### src/rtl/det5_laplace_seq_if.sv
// Bundle of signals between the 5x5 determinant controller, the command
// logic that issues requests, and the shared combinational det4 datapath.
// The slave view belongs to the controller; the master view belongs to
// whoever drives requests and supplies the det4 results.
interface det5_laplace_seq_if #(
  parameter int W = 8
);
  logic             start;
  logic [25*W-1:0]  matrix;
  logic             busy;
  logic             done;
  logic [W-1:0]     det;
  logic             ovf;
  logic [16*W-1:0]  minor;
  logic [W-1:0]     minor_det;
  logic             minor_ovf;

  modport slave (
    input  start, matrix, minor_det, minor_ovf,
    output busy, done, det, ovf, minor
  );

  modport master (
    output start, matrix, minor_det, minor_ovf,
    input  busy, done, det, ovf, minor
  );
endinterface

### src/rtl/det5_laplace_seq.sv
// Sequential 5x5 determinant by cofactor expansion along row 0.
// One external combinational det4 unit is time-shared over the five minors:
// each nonzero row-0 column costs a SETUP cycle (register the minor) and an
// ACC cycle (sample det4 and accumulate); zero columns cost one SETUP cycle.
module det5_laplace_seq #(
  parameter int W    = 8,
  parameter int ACCW = 20
) (
  input logic               clk,
  input logic               rst,
  det5_laplace_seq_if.slave bus
);

  typedef enum logic [1:0] {
    IDLE,
    SETUP,
    ACC,
    FIN
  } state_t;

  localparam logic signed [ACCW-1:0] ResMax = ACCW'((2 ** (W - 1)) - 1);
  localparam logic signed [ACCW-1:0] ResMin = ACCW'(-(2 ** (W - 1)));

  state_t                  state_q, state_d;
  logic [2:0]              col_q, col_d;
  logic signed [ACCW-1:0]  acc_q, acc_d;
  logic                    ovfAcc_q, ovfAcc_d;
  logic [25*W-1:0]         mReg_q, mReg_d;
  logic [16*W-1:0]         minor_q, minor_d;
  logic [W-1:0]            det_q, det_d;
  logic                    ovf_q, ovf_d;

  logic signed [W-1:0]     pivot;
  logic signed [W-1:0]     minorDet;
  logic signed [2*W-1:0]   product;
  logic signed [ACCW-1:0]  productExt;
  logic [16*W-1:0]         minorCut;

  assign minorDet   = bus.minor_det;
  assign product    = pivot * minorDet;
  assign productExt = {{(ACCW - 2*W){product[2*W-1]}}, product};

  // Select the row-0 element of the column currently being expanded.
  always_comb begin
    pivot = mReg_q[25*W-1 - W*int'(col_q) -: W];
  end

  // Build the 4x4 minor: drop row 0 and the current column, keep order.
  always_comb begin
    minorCut = '0;
    for (int r = 0; r < 4; r++) begin
      for (int c = 0; c < 4; c++) begin
        minorCut[16*W-1 - W*(4*r + c) -: W] =
          mReg_q[25*W-1 - W*(5*(r + 1) + ((c < int'(col_q)) ? c : c + 1)) -: W];
      end
    end
  end

  // Next-state logic; det/ovf are loaded on the edge that enters FIN so
  // they are already valid during the done cycle.
  always_comb begin
    state_d  = state_q;
    col_d    = col_q;
    acc_d    = acc_q;
    ovfAcc_d = ovfAcc_q;
    mReg_d   = mReg_q;
    minor_d  = minor_q;
    det_d    = det_q;
    ovf_d    = ovf_q;

    case (state_q)
      IDLE: begin
        if (bus.start) begin
          mReg_d   = bus.matrix;
          acc_d    = '0;
          ovfAcc_d = 1'b0;
          col_d    = 3'd0;
          state_d  = SETUP;
        end
      end

      SETUP: begin
        if (pivot == '0) begin
          if (col_q == 3'd4) begin
            state_d = FIN;
          end else begin
            col_d = col_q + 3'd1;
          end
        end else begin
          minor_d = minorCut;
          state_d = ACC;
        end
      end

      ACC: begin
        if (col_q[0]) begin
          acc_d = acc_q - productExt;
        end else begin
          acc_d = acc_q + productExt;
        end
        ovfAcc_d = ovfAcc_q | bus.minor_ovf;
        if (col_q == 3'd4) begin
          state_d = FIN;
        end else begin
          col_d   = col_q + 3'd1;
          state_d = SETUP;
        end
      end

      FIN: begin
        state_d = IDLE;
      end

      default: begin
        state_d = IDLE;
      end
    endcase

    if ((state_d == FIN) && (state_q != FIN)) begin
      det_d = acc_d[W-1:0];
      ovf_d = ovfAcc_d | (acc_d > ResMax) | (acc_d < ResMin);
    end
  end

  // State and datapath registers; reset aborts any operation at once.
  always_ff @(posedge clk or posedge rst) begin
    if (rst) begin
      state_q  <= IDLE;
      col_q    <= 3'd0;
      acc_q    <= '0;
      ovfAcc_q <= 1'b0;
      mReg_q   <= '0;
      minor_q  <= '0;
      det_q    <= '0;
      ovf_q    <= 1'b0;
    end else begin
      state_q  <= state_d;
      col_q    <= col_d;
      acc_q    <= acc_d;
      ovfAcc_q <= ovfAcc_d;
      mReg_q   <= mReg_d;
      minor_q  <= minor_d;
      det_q    <= det_d;
      ovf_q    <= ovf_d;
    end
  end

  assign bus.busy  = (state_q != IDLE);
  assign bus.done  = (state_q == FIN);
  assign bus.det   = det_q;
  assign bus.ovf   = ovf_q;
  assign bus.minor = minor_q;

endmodule
### src/flat_wrapper.sv
// flat-port wrapper written by rule: the top's interface ports become plain ports
module det5_laplace_seq_flat 
#(
  parameter int W    = 8,
  parameter int ACCW = 20
)
  (clk, rst, bus_start, bus_matrix, bus_minor_det, bus_minor_ovf, bus_busy, bus_done, bus_det, bus_ovf, bus_minor);
  det5_laplace_seq_if #(.W(W)) bus_i ();
  input logic clk;
  input logic rst;
  input wire logic [$bits(bus_i.start)-1:0] bus_start;
  input wire logic [$bits(bus_i.matrix)-1:0] bus_matrix;
  input wire logic [$bits(bus_i.minor_det)-1:0] bus_minor_det;
  input wire logic [$bits(bus_i.minor_ovf)-1:0] bus_minor_ovf;
  output wire logic [$bits(bus_i.busy)-1:0] bus_busy;
  output wire logic [$bits(bus_i.done)-1:0] bus_done;
  output wire logic [$bits(bus_i.det)-1:0] bus_det;
  output wire logic [$bits(bus_i.ovf)-1:0] bus_ovf;
  output wire logic [$bits(bus_i.minor)-1:0] bus_minor;
  assign bus_i.start = bus_start;
  assign bus_i.matrix = bus_matrix;
  assign bus_i.minor_det = bus_minor_det;
  assign bus_i.minor_ovf = bus_minor_ovf;
  assign bus_busy = bus_i.busy;
  assign bus_done = bus_i.done;
  assign bus_det = bus_i.det;
  assign bus_ovf = bus_i.ovf;
  assign bus_minor = bus_i.minor;
  det5_laplace_seq #(.W(W), .ACCW(ACCW)) u_core (.clk(clk), .rst(rst), .bus(bus_i));
endmodule
### config.mk
export PLATFORM = asap7
export DESIGN_NAME = det5_laplace_seq_flat
export DESIGN_NICKNAME = d
export VERILOG_FILES = /design/src/rtl/det5_laplace_seq_if.sv /design/src/rtl/det5_laplace_seq.sv /design/src/flat_wrapper.sv
export SDC_FILE = /design/constraint.sdc
export NUM_CORES = 1
export LEC_CHECK = 0
export BUFFER_PORTS_ARGS = -buffer_cell BUFx4_ASAP7_75t_R
export CORE_AREA = 1.2 1.2 27.2 27.4
export CORNER = WC
export CTS_CLUSTER_DIAMETER = 5
export DETAILED_ROUTE_END_ITERATION = 16
export DIE_AREA = 0 0 28.4 28.6
export GPL_TIMING_DRIVEN = 0
export PLACE_DENSITY = 0.69
export SYNTH_ARGS = -nofsm -noshare
export SYNTH_HDL_FRONTEND = slang
export SYNTH_SLANG_ARGS = --single-unit
### constraint.sdc
# times in ps, capacitances in fF
create_clock -name clk -period 3050 [get_ports clk]
set_input_delay 610 -clock clk [delete_from_list [all_inputs] [get_ports clk]]
set_output_delay 610 -clock clk [all_outputs]
set_load 1 [all_outputs]
==> results of run 1 <==
how the worst min path moves through the flow:
stage / startpoint / to / depth (start not counted)
2_1_floorplan: u_core.ovfAcc_q / u_core.ovfAcc_q / 1
3_3_place_gp: u_core.ovfAcc_q / u_core.ovfAcc_q / 1
3_5_place_dp: u_core.acc_q[1] / u_core.acc_q[1] / 1
4_1_cts: u_core.ovfAcc_q / u_core.ovfAcc_q / 1
5_1_grt: u_core.ovfAcc_q / u_core.ovfAcc_q / 1
6_report: u_core.ovfAcc_q / u_core.ovfAcc_q / 1
state kept, by name, indices dropped and copies added (netlist names):
signal / cells
u_core.col_q: 3
u_core.bus.det: 8
u_core.ovfAcc_q: 1
u_core.state_q: 2
u_core.mReg_q: 200
u_core.bus.ovf: 1
u_core.bus.minor: 128
u_core.acc_q: 20
per-layer routing:
| metal | track usage | share of wire | vias up |
|---|---|---|---|
| M1 | - | - | 8586 |
| M2 | 0.2922 | 0.34 | 13560 |
| M3 | 0.2425 | 0.47 | 1934 |
| M4 | 0.04511 | 0.14 | 289 |
| M5 | 0.03388 | 0.043 | 0 |
| M6 | 0 | 0 | 0 |
| M7 | 0 | 0 | - |
stage by stage:
stage          cell area (um2)  hold WS (ps)
2_1_floorplan            329.3         81.62
3_3_place_gp             371.8         84.54
3_5_place_dp             375.2         88.85
4_1_cts                  398.5         89.30
5_1_grt                  398.5         91.66
6_report                 398.5         89.86
final cells by class:
class,count,area share
well taps,241,0.01764
clock inverters,37,0.01445
clock buffers,60,0.04387
inverters,346,0.03820
repair buffers,358,0.09744
plain buffers,157,0.02935
multi-input cells,1408,0.3739
flip-flops and latches,363,0.3453
tie cells,363,0.03985
cell families after synthesis:
kind of cell	synth area share
AND/OR/NAND/NOR	0.1818
XOR/XNOR	0.03893
other	0.0001395
buffers and inverters	0.08572
AO/OA/AOI/OAI	0.2169
flip-flops	0.4390
adder cells (fa/ha/maj)	0.03753
worst max-delay path, delay by kind of cell:
family,cells,cell delay [ps]
simple gates,12,663
fa+ha+maj,3,270
compound gates,6,219
xor+xnor,3,184
buf+inv,4,129
cells in the final DEF (no fill, tap or decap), types with 5 or more instances in the layout:
cell         Yosys  layout
AND3x1          43      43
BUFx16f          0      57
OA21x2         233     233
MAJx2           15      15
AOI21x1          6       6
AO221x1          7       7
NOR2x1          22      22
INVx3            0      11
INVx1          343     342
NAND2x1        281     281
XOR2x2          21      21
AND2x2          61      61
OR3x1          130     130
FAx1            48      48
BUFx4            0     347
AO21x1         175     175
AO32x1           5       5
INVx4            0       5
AND4x1          12      12
OR4x1           11      11
BUFx2          150     151
TIEHIx1          1     363
OAI21x1         25      25
OR2x2           48      48
INVx6            0       6
OA211x2        154     154
AND5x1           8       8
NOR3x1           8       8
OAI22x1          5       5
BUFx8            0       8
DFFASRHQNx1    363     363
XNOR2x2         54      54
==> reports/metrics.yaml, run 1 <==
num_vias: 24370
num-fill-cells: 3541
drt_first_pass_iters: 4
yosys.area.top_type_share: 0.4390
die-height_um: 28.60
placed_cells: 3236
gp_congestion: 0.6011
coreArea_um2: 671.8
rsz0062_at_grt: "no"
track_usage: 0.1243
cts_resized: 0
viasPerCell: 7.313
drt-m2-wl_mm: 2.943
stdcell_count: 3333
tns_ps: 0
h-tree-depth: 2
synthesis.area_um2: 313.5
cp-endpoint: "u_core.bus.ovf"
finalHoldViolations: 0
r2r_end: "u_core.bus.ovf"
status: "complete, no violations"
grt_overflow: 0
clock_latency_ps: 152
drive_above_1_share: 0.3942
crit_fanout: 8
postSynthAreaPerCell_um2: 0.1378
numCtsBuffers: 53
seq_area_um2: 137.6
ys_async_sr_fraction: 1.000
setup_ws_ps: 1088
period_minus_slack_ps: 1962
routed_wirelength_mm: 8.566
floorplan.initialDensity: 0.4666
drt_iter0_markers: 646
startpoint_type: "primary input"
critPathKind: "primary input to flip-flop"
fin_crit_sh: 0.6434
grt_pass1_wl_mm: 12.83
rr_worst_depth: 35
drcViolationCount: 0
ioPinCount: 351
m3_length_mm: 4.043
r2r-start: "u_core.col_q[1]"
cts.path.max_buffers: 3
slew_violations: 0
syn_inst: 2275
postCtsSetupBuffers: 0
synth.most_common_cell: "DFFASRHQNx1"
multi_input_area_um2: 149.0
r2r_slack_ps: 1207
path_clk_slew_ps: 17
tritoncts: "done"
die_area_um2: 812.2
max_freq_mhz: 509.6
post-place-ws_ps: 952.1
ys_seq_elements: 363
fin_nets: 3310
slew_headroom: 0.2379
port_buffers: 347
yosysTopAreaCell: "DFFASRHQNx1"
dp_hpwl_mm: 6.767
wl_per_cell_um: 2.570
hold_class: "flip-flop to flip-flop"
cts_root_buf: "BUFx8"
ys.flop_type: "DFFASRHQNx1"
crit_arrival_ps: 2083
area_delta_synth_final_pct: 27.11
maxCapViolCount: 0
hold_buffers: 0
wl_m4_mm: 1.213
synth_area_leaders: "DFFASRHQNx1 44%, NAND2x1 7.8%, OA21x2 7.6%"
cp.required_ps: 3171
clock_skew_ps: 25.04
cpPeakStageDelay_ps: 179
worst_pin_slew_ps: 243.9
setup.worst_path.start: "bus_minor_det[0]"
die-width_um: 28.40
yosysWarnings: 1
grt_start_max_net_pins: 41
synth.distinct_cells: 47
cp_slowest_cell: "FAx1"
diodes: 0
synth_common_cells: "363 x DFFASRHQNx1, 343 x INVx1, 281 x NAND2x1"
setup_viol: 0
endpoint_kind: "flip-flop"
grt_pass1_vias: 22440
rows: 96
postLayoutCoreUtil: 0.5931
seq_area_frac_synth: 0.4390
antenna_left: 0
cts_sinks: 363
Power of run 1 is left out: the tool's default activity adds up to more than one toggle a clock period on the data nets, which glitch-free logic cannot reach.
==> run 2, diff against run 1 <==
--- a/config.mk
+++ b/config.mk
@@ -12,7 +12,7 @@
 export DETAILED_ROUTE_END_ITERATION = 16
 export DIE_AREA = 0 0 28.4 28.6
 export GPL_TIMING_DRIVEN = 0
-export PLACE_DENSITY = 0.69
+export PLACE_DENSITY = 0.71
 export SYNTH_ARGS = -nofsm -noshare
 export SYNTH_HDL_FRONTEND = slang
 export SYNTH_SLANG_ARGS = --single-unit
==> constraint.sdc (replaced) <==
# times in ps, capacitances in fF
create_clock -name clk -period 1675 [get_ports clk]
set_input_delay 335 -clock clk [delete_from_list [all_inputs] [get_ports clk]]
set_output_delay 335 -clock clk [all_outputs]
set_load 1 [all_outputs]
==> run 2 against run 1 <==
- critical path depth rose by 8
- sequential share of layout area fell by 0.28 points
- largest cell class unchanged
- critical path type is now flip-flop to flip-flop
- cell area rose by 0.81%
- utilization rose by 0.48 points
- clock skew fell by 3.8 ps
==> reports/metrics.yaml, run 2 (synthesis results as in run 1) <==
ioPinCount: 351  # unchanged
antenna_left: 0  # unchanged
coreArea_um2: 671.8  # unchanged
h-tree-depth: 2  # unchanged
postLayoutCoreUtil: 0.5979  # +0.004818
layout_common_cells: "363 x DFFASRHQNx1, 363 x TIEHIx1, 350 x BUFx4"
dp_hpwl_mm: 6.732  # -0.52%
drcViolationCount: 0  # unchanged
worst_pin_slew_ps: 245.1  # +1.269 ps
port_buffers: 347  # unchanged
cts_sinks: 363  # unchanged
num-fill-cells: 3486  # -1.6%
top_register: "u_core.mReg_q"
setup_viol: 0  # unchanged
hold_class: "flip-flop to flip-flop"
clock_latency_ps: 148  # -4 ps
status: "complete, no violations"
cpPeakStageDelay_ps: 91  # -89 ps
slew_violations: 0  # unchanged
largest_reg_flops: 200  # unchanged
multi_input_area_um2: 149.5  # +0.33%
die-height_um: 28.60  # unchanged
critPathKind: "flip-flop to flip-flop"
gp_congestion: 0.6022  # +0.18%
period_minus_slack_ps: 1659
cts_root_buf: "BUFx8"
crit_fanout: 7  # -1
rows: 96  # unchanged
wl_per_cell_um: 2.535  # -1.4%
die_area_um2: 812.2  # unchanged
r2r_slack_ps: 16  # -1192 ps
num_vias: 24660  # +1.2%
tritoncts: "done"
seq_area_um2: 137.6  # unchanged
die-width_um: 28.40  # unchanged
cp_top_family: "simple AND/OR/NAND/NOR gates"
grt_pass1_vias: 22080  # -1.6%
area_delta_synth_final_pct: 28.14
drt-m2-wl_mm: 2.866  # -2.6%
path_clk_slew_ps: 17  # about the same
grt_pass1_wl_mm: 12.65  # -1.4%
drt_first_pass_iters: 4  # unchanged
clock_skew_ps: 21.23  # -3.810 ps
crit_arrival_ps: 1788  # -295 ps
drt_iter0_markers: 607  # -6.0%
cp.buffers_inverters: 8  # +4
viasPerCell: 7.295  # -0.25%
floorplan.initialDensity: 0.4666  # unchanged
startpoint_type: "flip-flop"
m3_length_mm: 4.042  # about the same
fin_crit_sh: 0.9907
rsz0062_at_grt: "yes"
wl_m4_mm: 1.294  # +6.7%
critPathMostFrequentCell: "XNOR2x2"
slew_headroom: 0.2339  # -0.003967
routed_wirelength_mm: 8.569  # about the same
max_freq_mhz: 602.6
drive_above_1_share: 0.4065  # +0.01226
endpoint_kind: "flip-flop"
cp_slowest_cell: "DFFASRHQNx1"
cp.required_ps: 1803  # -1367 ps
fin_nets: 3361  # +1.5%
track_usage: 0.1230  # -0.001345
finalHoldViolations: 0  # unchanged
grt_overflow: 0  # unchanged
cts.path.max_buffers: 3  # unchanged
grt_start_max_net_pins: 59  # +44%
maxCapViolCount: 0  # unchanged
top_layer: "M5"
numCtsBuffers: 49  # -7.5%
diodes: 0  # unchanged
## run 2: cell type report
class	instances	share of cell area
Multi-Input combinational cell	1408	0.3721
Tap cell	241	0.01749
Tie cell	363	0.03953
Timing Repair Buffer	415	0.1068
Inverter	346	0.03807
Clock buffer	67	0.04432
Sequential cell	363	0.3426
Buffer	155	0.03096
Clock inverter	22	0.008167
## run 2: path summary, 6_finish.rpt
path	startpoint	end	cells past startpoint
setup / recovery	u_core.col_q[1]	u_core.bus.ovf	36
max in group asynchronous	rst	u_core.mReg_q[185]	4
hold / removal	u_core.ovfAcc_q	u_core.ovfAcc_q	1
setup reg to reg	u_core.col_q[1]	u_core.bus.ovf	36
min in group asynchronous	rst	u_core.mReg_q[37]	2
hold reg to reg	u_core.ovfAcc_q	u_core.ovfAcc_q	1
## run 2: repair_timing
item | 4_1_cts | 5_1_grt
endpoints found under the setup margin | 7 | 3
resized for setup | 9 | 13
hold buffers | 0 | 0
setup buffers | 26 | 31
gates cloned | 0 | 4
pin swaps | 20 | 39
## run 2: per-layer routing
layer,global-route usage,up-vias
M2,0.2900,13640
M3,0.2390,2043
M6,0,0
M7,0,-
M1,-,8686
M5,0.03359,0
M4,0.04478,292
## run 2: per-stage QoR
step | TNS, ps | instance area [um2] | std cells | hold WS, ps | setup WS (ps)
floorplan | 0 | 330.1 | 2637 | 81.62 | 5.410
global placement | -320.3 | 372.5 | 3225 | 84.46 | -127.9
global route | -32.70 | 401.7 | 3380 | 90.99 | -32.70
detailed placement | -424.5 | 375.3 | 3232 | 88.20 | -145.9
CTS | 0 | 398.5 | 3346 | 88.09 | 2.033
finish | 0 | 401.7 | 3380 | 86.88 | 15.56
Power of run 2 is left out for the same reason.
==> run 3, diff against run 2 <==
--- a/config.mk
+++ b/config.mk
@@ -5,12 +5,13 @@
 export SDC_FILE = /design/constraint.sdc
 export NUM_CORES = 1
 export LEC_CHECK = 0
+export ABC_AREA = 1
 export BUFFER_PORTS_ARGS = -buffer_cell BUFx4_ASAP7_75t_R
-export CORE_AREA = 1.2 1.2 27.2 27.4
+export CORE_AREA = 1.2 1.2 27.4 27.6
 export CORNER = WC
 export CTS_CLUSTER_DIAMETER = 5
 export DETAILED_ROUTE_END_ITERATION = 16
-export DIE_AREA = 0 0 28.4 28.6
+export DIE_AREA = 0 0 28.6 28.8
 export GPL_TIMING_DRIVEN = 0
 export PLACE_DENSITY = 0.71
 export SYNTH_ARGS = -nofsm -noshare
==> run 3 against run 2 <==
- first-iteration DRC count shrank 15%
- clock skew grew 0.098 ps
- die area grew 1.4%
- utilization shrank 0.16 points
- critical path depth grew 5
- cell area grew 1.6%
- synthesized area grew 2.1%
- final cell count grew 3.6%
- highest routed layer is now M7
==> reports/metrics.yaml, run 3 <==
startpoint_type: "flip-flop"
r2r_slack_ps: 62  # +46 ps
drcViolationCount: 0  # unchanged
yosys.area.top_type_share: 0.4300  # -0.008960
top_register: "u_core.mReg_q"
hold_class: "flip-flop to flip-flop"
grt_pass1_vias: 22270  # +0.86%
ys_seq_elements: 363  # unchanged
maxCapViolCount: 0  # unchanged
die-height_um: 28.80  # +0.70%
postSynthAreaPerCell_um2: 0.1329  # -3.6%
port_buffers: 345  # -0.58%
num_vias: 24020  # -2.6%
hold_buffers: 0  # unchanged
yosysWarnings: 1  # unchanged
h-tree-depth: 2  # unchanged
grt_overflow: 0  # unchanged
die_area_um2: 823.7  # +1.4%
routed_wirelength_mm: 8.239  # -3.9%
synth_area_leaders: "DFFASRHQNx1 43%, NOR2x1 13%, AO21x1 12%"
placed_cells: 3365  # +4.1%
slew_headroom: 0.3861  # +0.1521
ys_async_sr_fraction: 1.000  # unchanged
drt_first_pass_iters: 4  # unchanged
fin_crit_sh: 0.9631  # -0.02763
seq_area_frac_synth: 0.4300  # -0.008960
postLayoutCoreUtil: 0.5963  # -0.001618
synth.distinct_cells: 42  # -11%
clock_latency_ps: 147  # about the same
r2r_end: "u_core.bus.ovf"
setup.worst_path.start: "u_core.col_q[1]"
floorplan.initialDensity: 0.4675  # +0.0009141
finalHoldViolations: 0  # unchanged
critPathMostFrequentCell: "AOI21x1"
drt_iter0_markers: 517  # -15%
cp_top_family: "compound AO/OA/AOI/OAI gates"
status: "complete, no violations"
syn_inst: 2408  # +5.8%
rr_worst_depth: 41  # +14%
tritoncts: "done"
synthesis.area_um2: 320.0  # +2.1%
layout_common_cells: "470 x NOR2x1, 437 x AO21x1, 363 x DFFASRHQNx1, 363 x TIEHIx1, 360 x INVx1"
max_freq_mhz: 619.9  # +2.9%
worst_pin_slew_ps: 196.5  # -48.68 ps
wl_per_cell_um: 2.353  # -7.2%
yosysTopAreaCell: "DFFASRHQNx1"
stdcell_count: 3501  # +3.6%
cpPeakStageDelay_ps: 95  # +5 ps
track_usage: 0.1182  # -0.004738
path_clk_slew_ps: 16  # about the same
coreArea_um2: 684.5  # +1.9%
antenna_left: 0  # unchanged
synth_common_cells: "471 x NOR2x1, 437 x AO21x1, 368 x INVx1"
critPathKind: "flip-flop to flip-flop"
fin_nets: 3478  # +3.5%
slew_violations: 0  # unchanged
ys.flop_type: "DFFASRHQNx1"
cts_root_buf: "BUFx8"
cp_slowest_cell: "FAx1"
clock_skew_ps: 21.33  # +0.09820 ps
dp_hpwl_mm: 6.554  # -2.6%
period_minus_slack_ps: 1613  # -46.28 ps
rows: 97  # +1.0%
r2r-start: "u_core.col_q[1]"
endpoint_kind: "flip-flop"
grt_pass1_wl_mm: 12.41  # -1.9%
crit_cells: 41  # +14%
numCtsBuffers: 51  # +4.1%
cts_sinks: 363  # unchanged
viasPerCell: 6.860  # -6.0%
drive_above_1_share: 0.2732  # -0.1333
cp.required_ps: 1779  # -24 ps
setup_viol: 0  # unchanged
num-fill-cells: 3616  # +3.7%
ioPinCount: 351  # unchanged
area_delta_synth_final_pct: 27.54
largest_reg_flops: 200  # unchanged
crit_arrival_ps: 1718  # -70 ps
cp-endpoint: "u_core.bus.ovf"
grt_start_max_net_pins: 58  # -1.7%
die-width_um: 28.60  # +0.70%
cp.buffers_inverters: 10  # +2
gp_congestion: 0.6035  # +0.22%
cts.path.max_buffers: 3  # unchanged
synth.most_common_cell: "NOR2x1"
crit_fanout: 9  # +2
diodes: 0  # unchanged
mostFrequentLayoutCell: "NOR2x1"
run 3: cell types whose count changed after synthesis, moves of 38 or more:
cell,previous run,this run
OA21x2,233,75
OR2x2,48,6
NAND2x1,281,112
OR3x1,130,6
XOR2x2,21,59
XNOR2x2,54,8
NOR2x1,22,471
AOI21x1,6,80
AO21x1,175,437
OA211x2,154,0
run 3: per-layer routing:
layer	vias up	track usage	routed length (um)
M1	8710	-	-
M2	13260	0.2662	2831
M3	1716	0.2357	3918
M4	325	0.04306	1065
M5	6	0.03603	410
M6	2	0.00007400	1
M7	-	0.001492	12
run 3: cell type report:
| class | instances | area [um2] | area share |
|---|---|---|---|
| clock buffer | 57 | 16.80 | 0.04115 |
| timing repair buffer | 395 | 41.45 | 0.1016 |
| tie | 363 | 15.88 | 0.03890 |
| clock inverter | 36 | 6.065 | 0.01486 |
| inverter | 379 | 17.04 | 0.04176 |
| multi-input combinational | 1535 | 156.1 | 0.3824 |
| buffer | 130 | 10.13 | 0.02483 |
| tap | 243 | 7.086 | 0.01736 |
| sequential | 363 | 137.6 | 0.3371 |
run 3: worst min-delay path by stage:
stage          slack, ps             from  cells past startpoint              end
2_1_floorplan         84  u_core.acc_q[1]                      1  u_core.acc_q[1]
3_3_place_gp          90  u_core.acc_q[1]                      1  u_core.acc_q[1]
3_5_place_dp          91  u_core.acc_q[1]                      1  u_core.acc_q[1]
4_1_cts               91  u_core.acc_q[1]                      1  u_core.acc_q[1]
5_1_grt               95  u_core.acc_q[1]                      1  u_core.acc_q[1]
6_report              93  u_core.acc_q[1]                      1  u_core.acc_q[1]
run 3: what timing repair did:
| item | CTS | global route |
|---|---|---|
| resized for setup | 6 | 22 |
| pin swaps | 8 | 23 |
| setup buffers | 12 | 31 |
| endpoints found under the setup margin | 6 | 4 |
| cloned | 0 | 1 |
run 3: worst register-to-register path, delay by kind of cell (launching register included):
family / cells / stage delay [ps]
AOI/OAI and AO/OA: 14 / 411
DFF: 1 / 90
xor gates and xnor gates: 2 / 130
buffers and inverters: 10 / 316
adders and majority gates: 5 / 345
and+or+nand+nor: 10 / 286
run 3: kinds of logic after synthesis:
logic type	Yosys count	synth area share
AO/OA/AOI/OAI	689	0.2109
XOR/XNOR	69	0.03467
adder cells (fa/ha/maj)	55	0.03349
buffers and inverters	510	0.08406
flip-flops	363	0.4300
other	1	0.0001367
AND/OR/NAND/NOR	721	0.2067
run 3: per-stage QoR:
stage	instance area, um2	worst slack (ps)	TNS [ps]	hold WS, ps
3_3_place_gp	378.2	-148.7	-487.8	90.06
6_report	408.2	61.84	0	92.71
2_1_floorplan	335.9	2.005	0	83.72
5_1_grt	408.2	-1.748	-1.748	95.11
4_1_cts	404.9	1.635	0	90.93
3_5_place_dp	380.9	-168.6	-587.5	91.02
Power of run 3 is left out for the same reason.
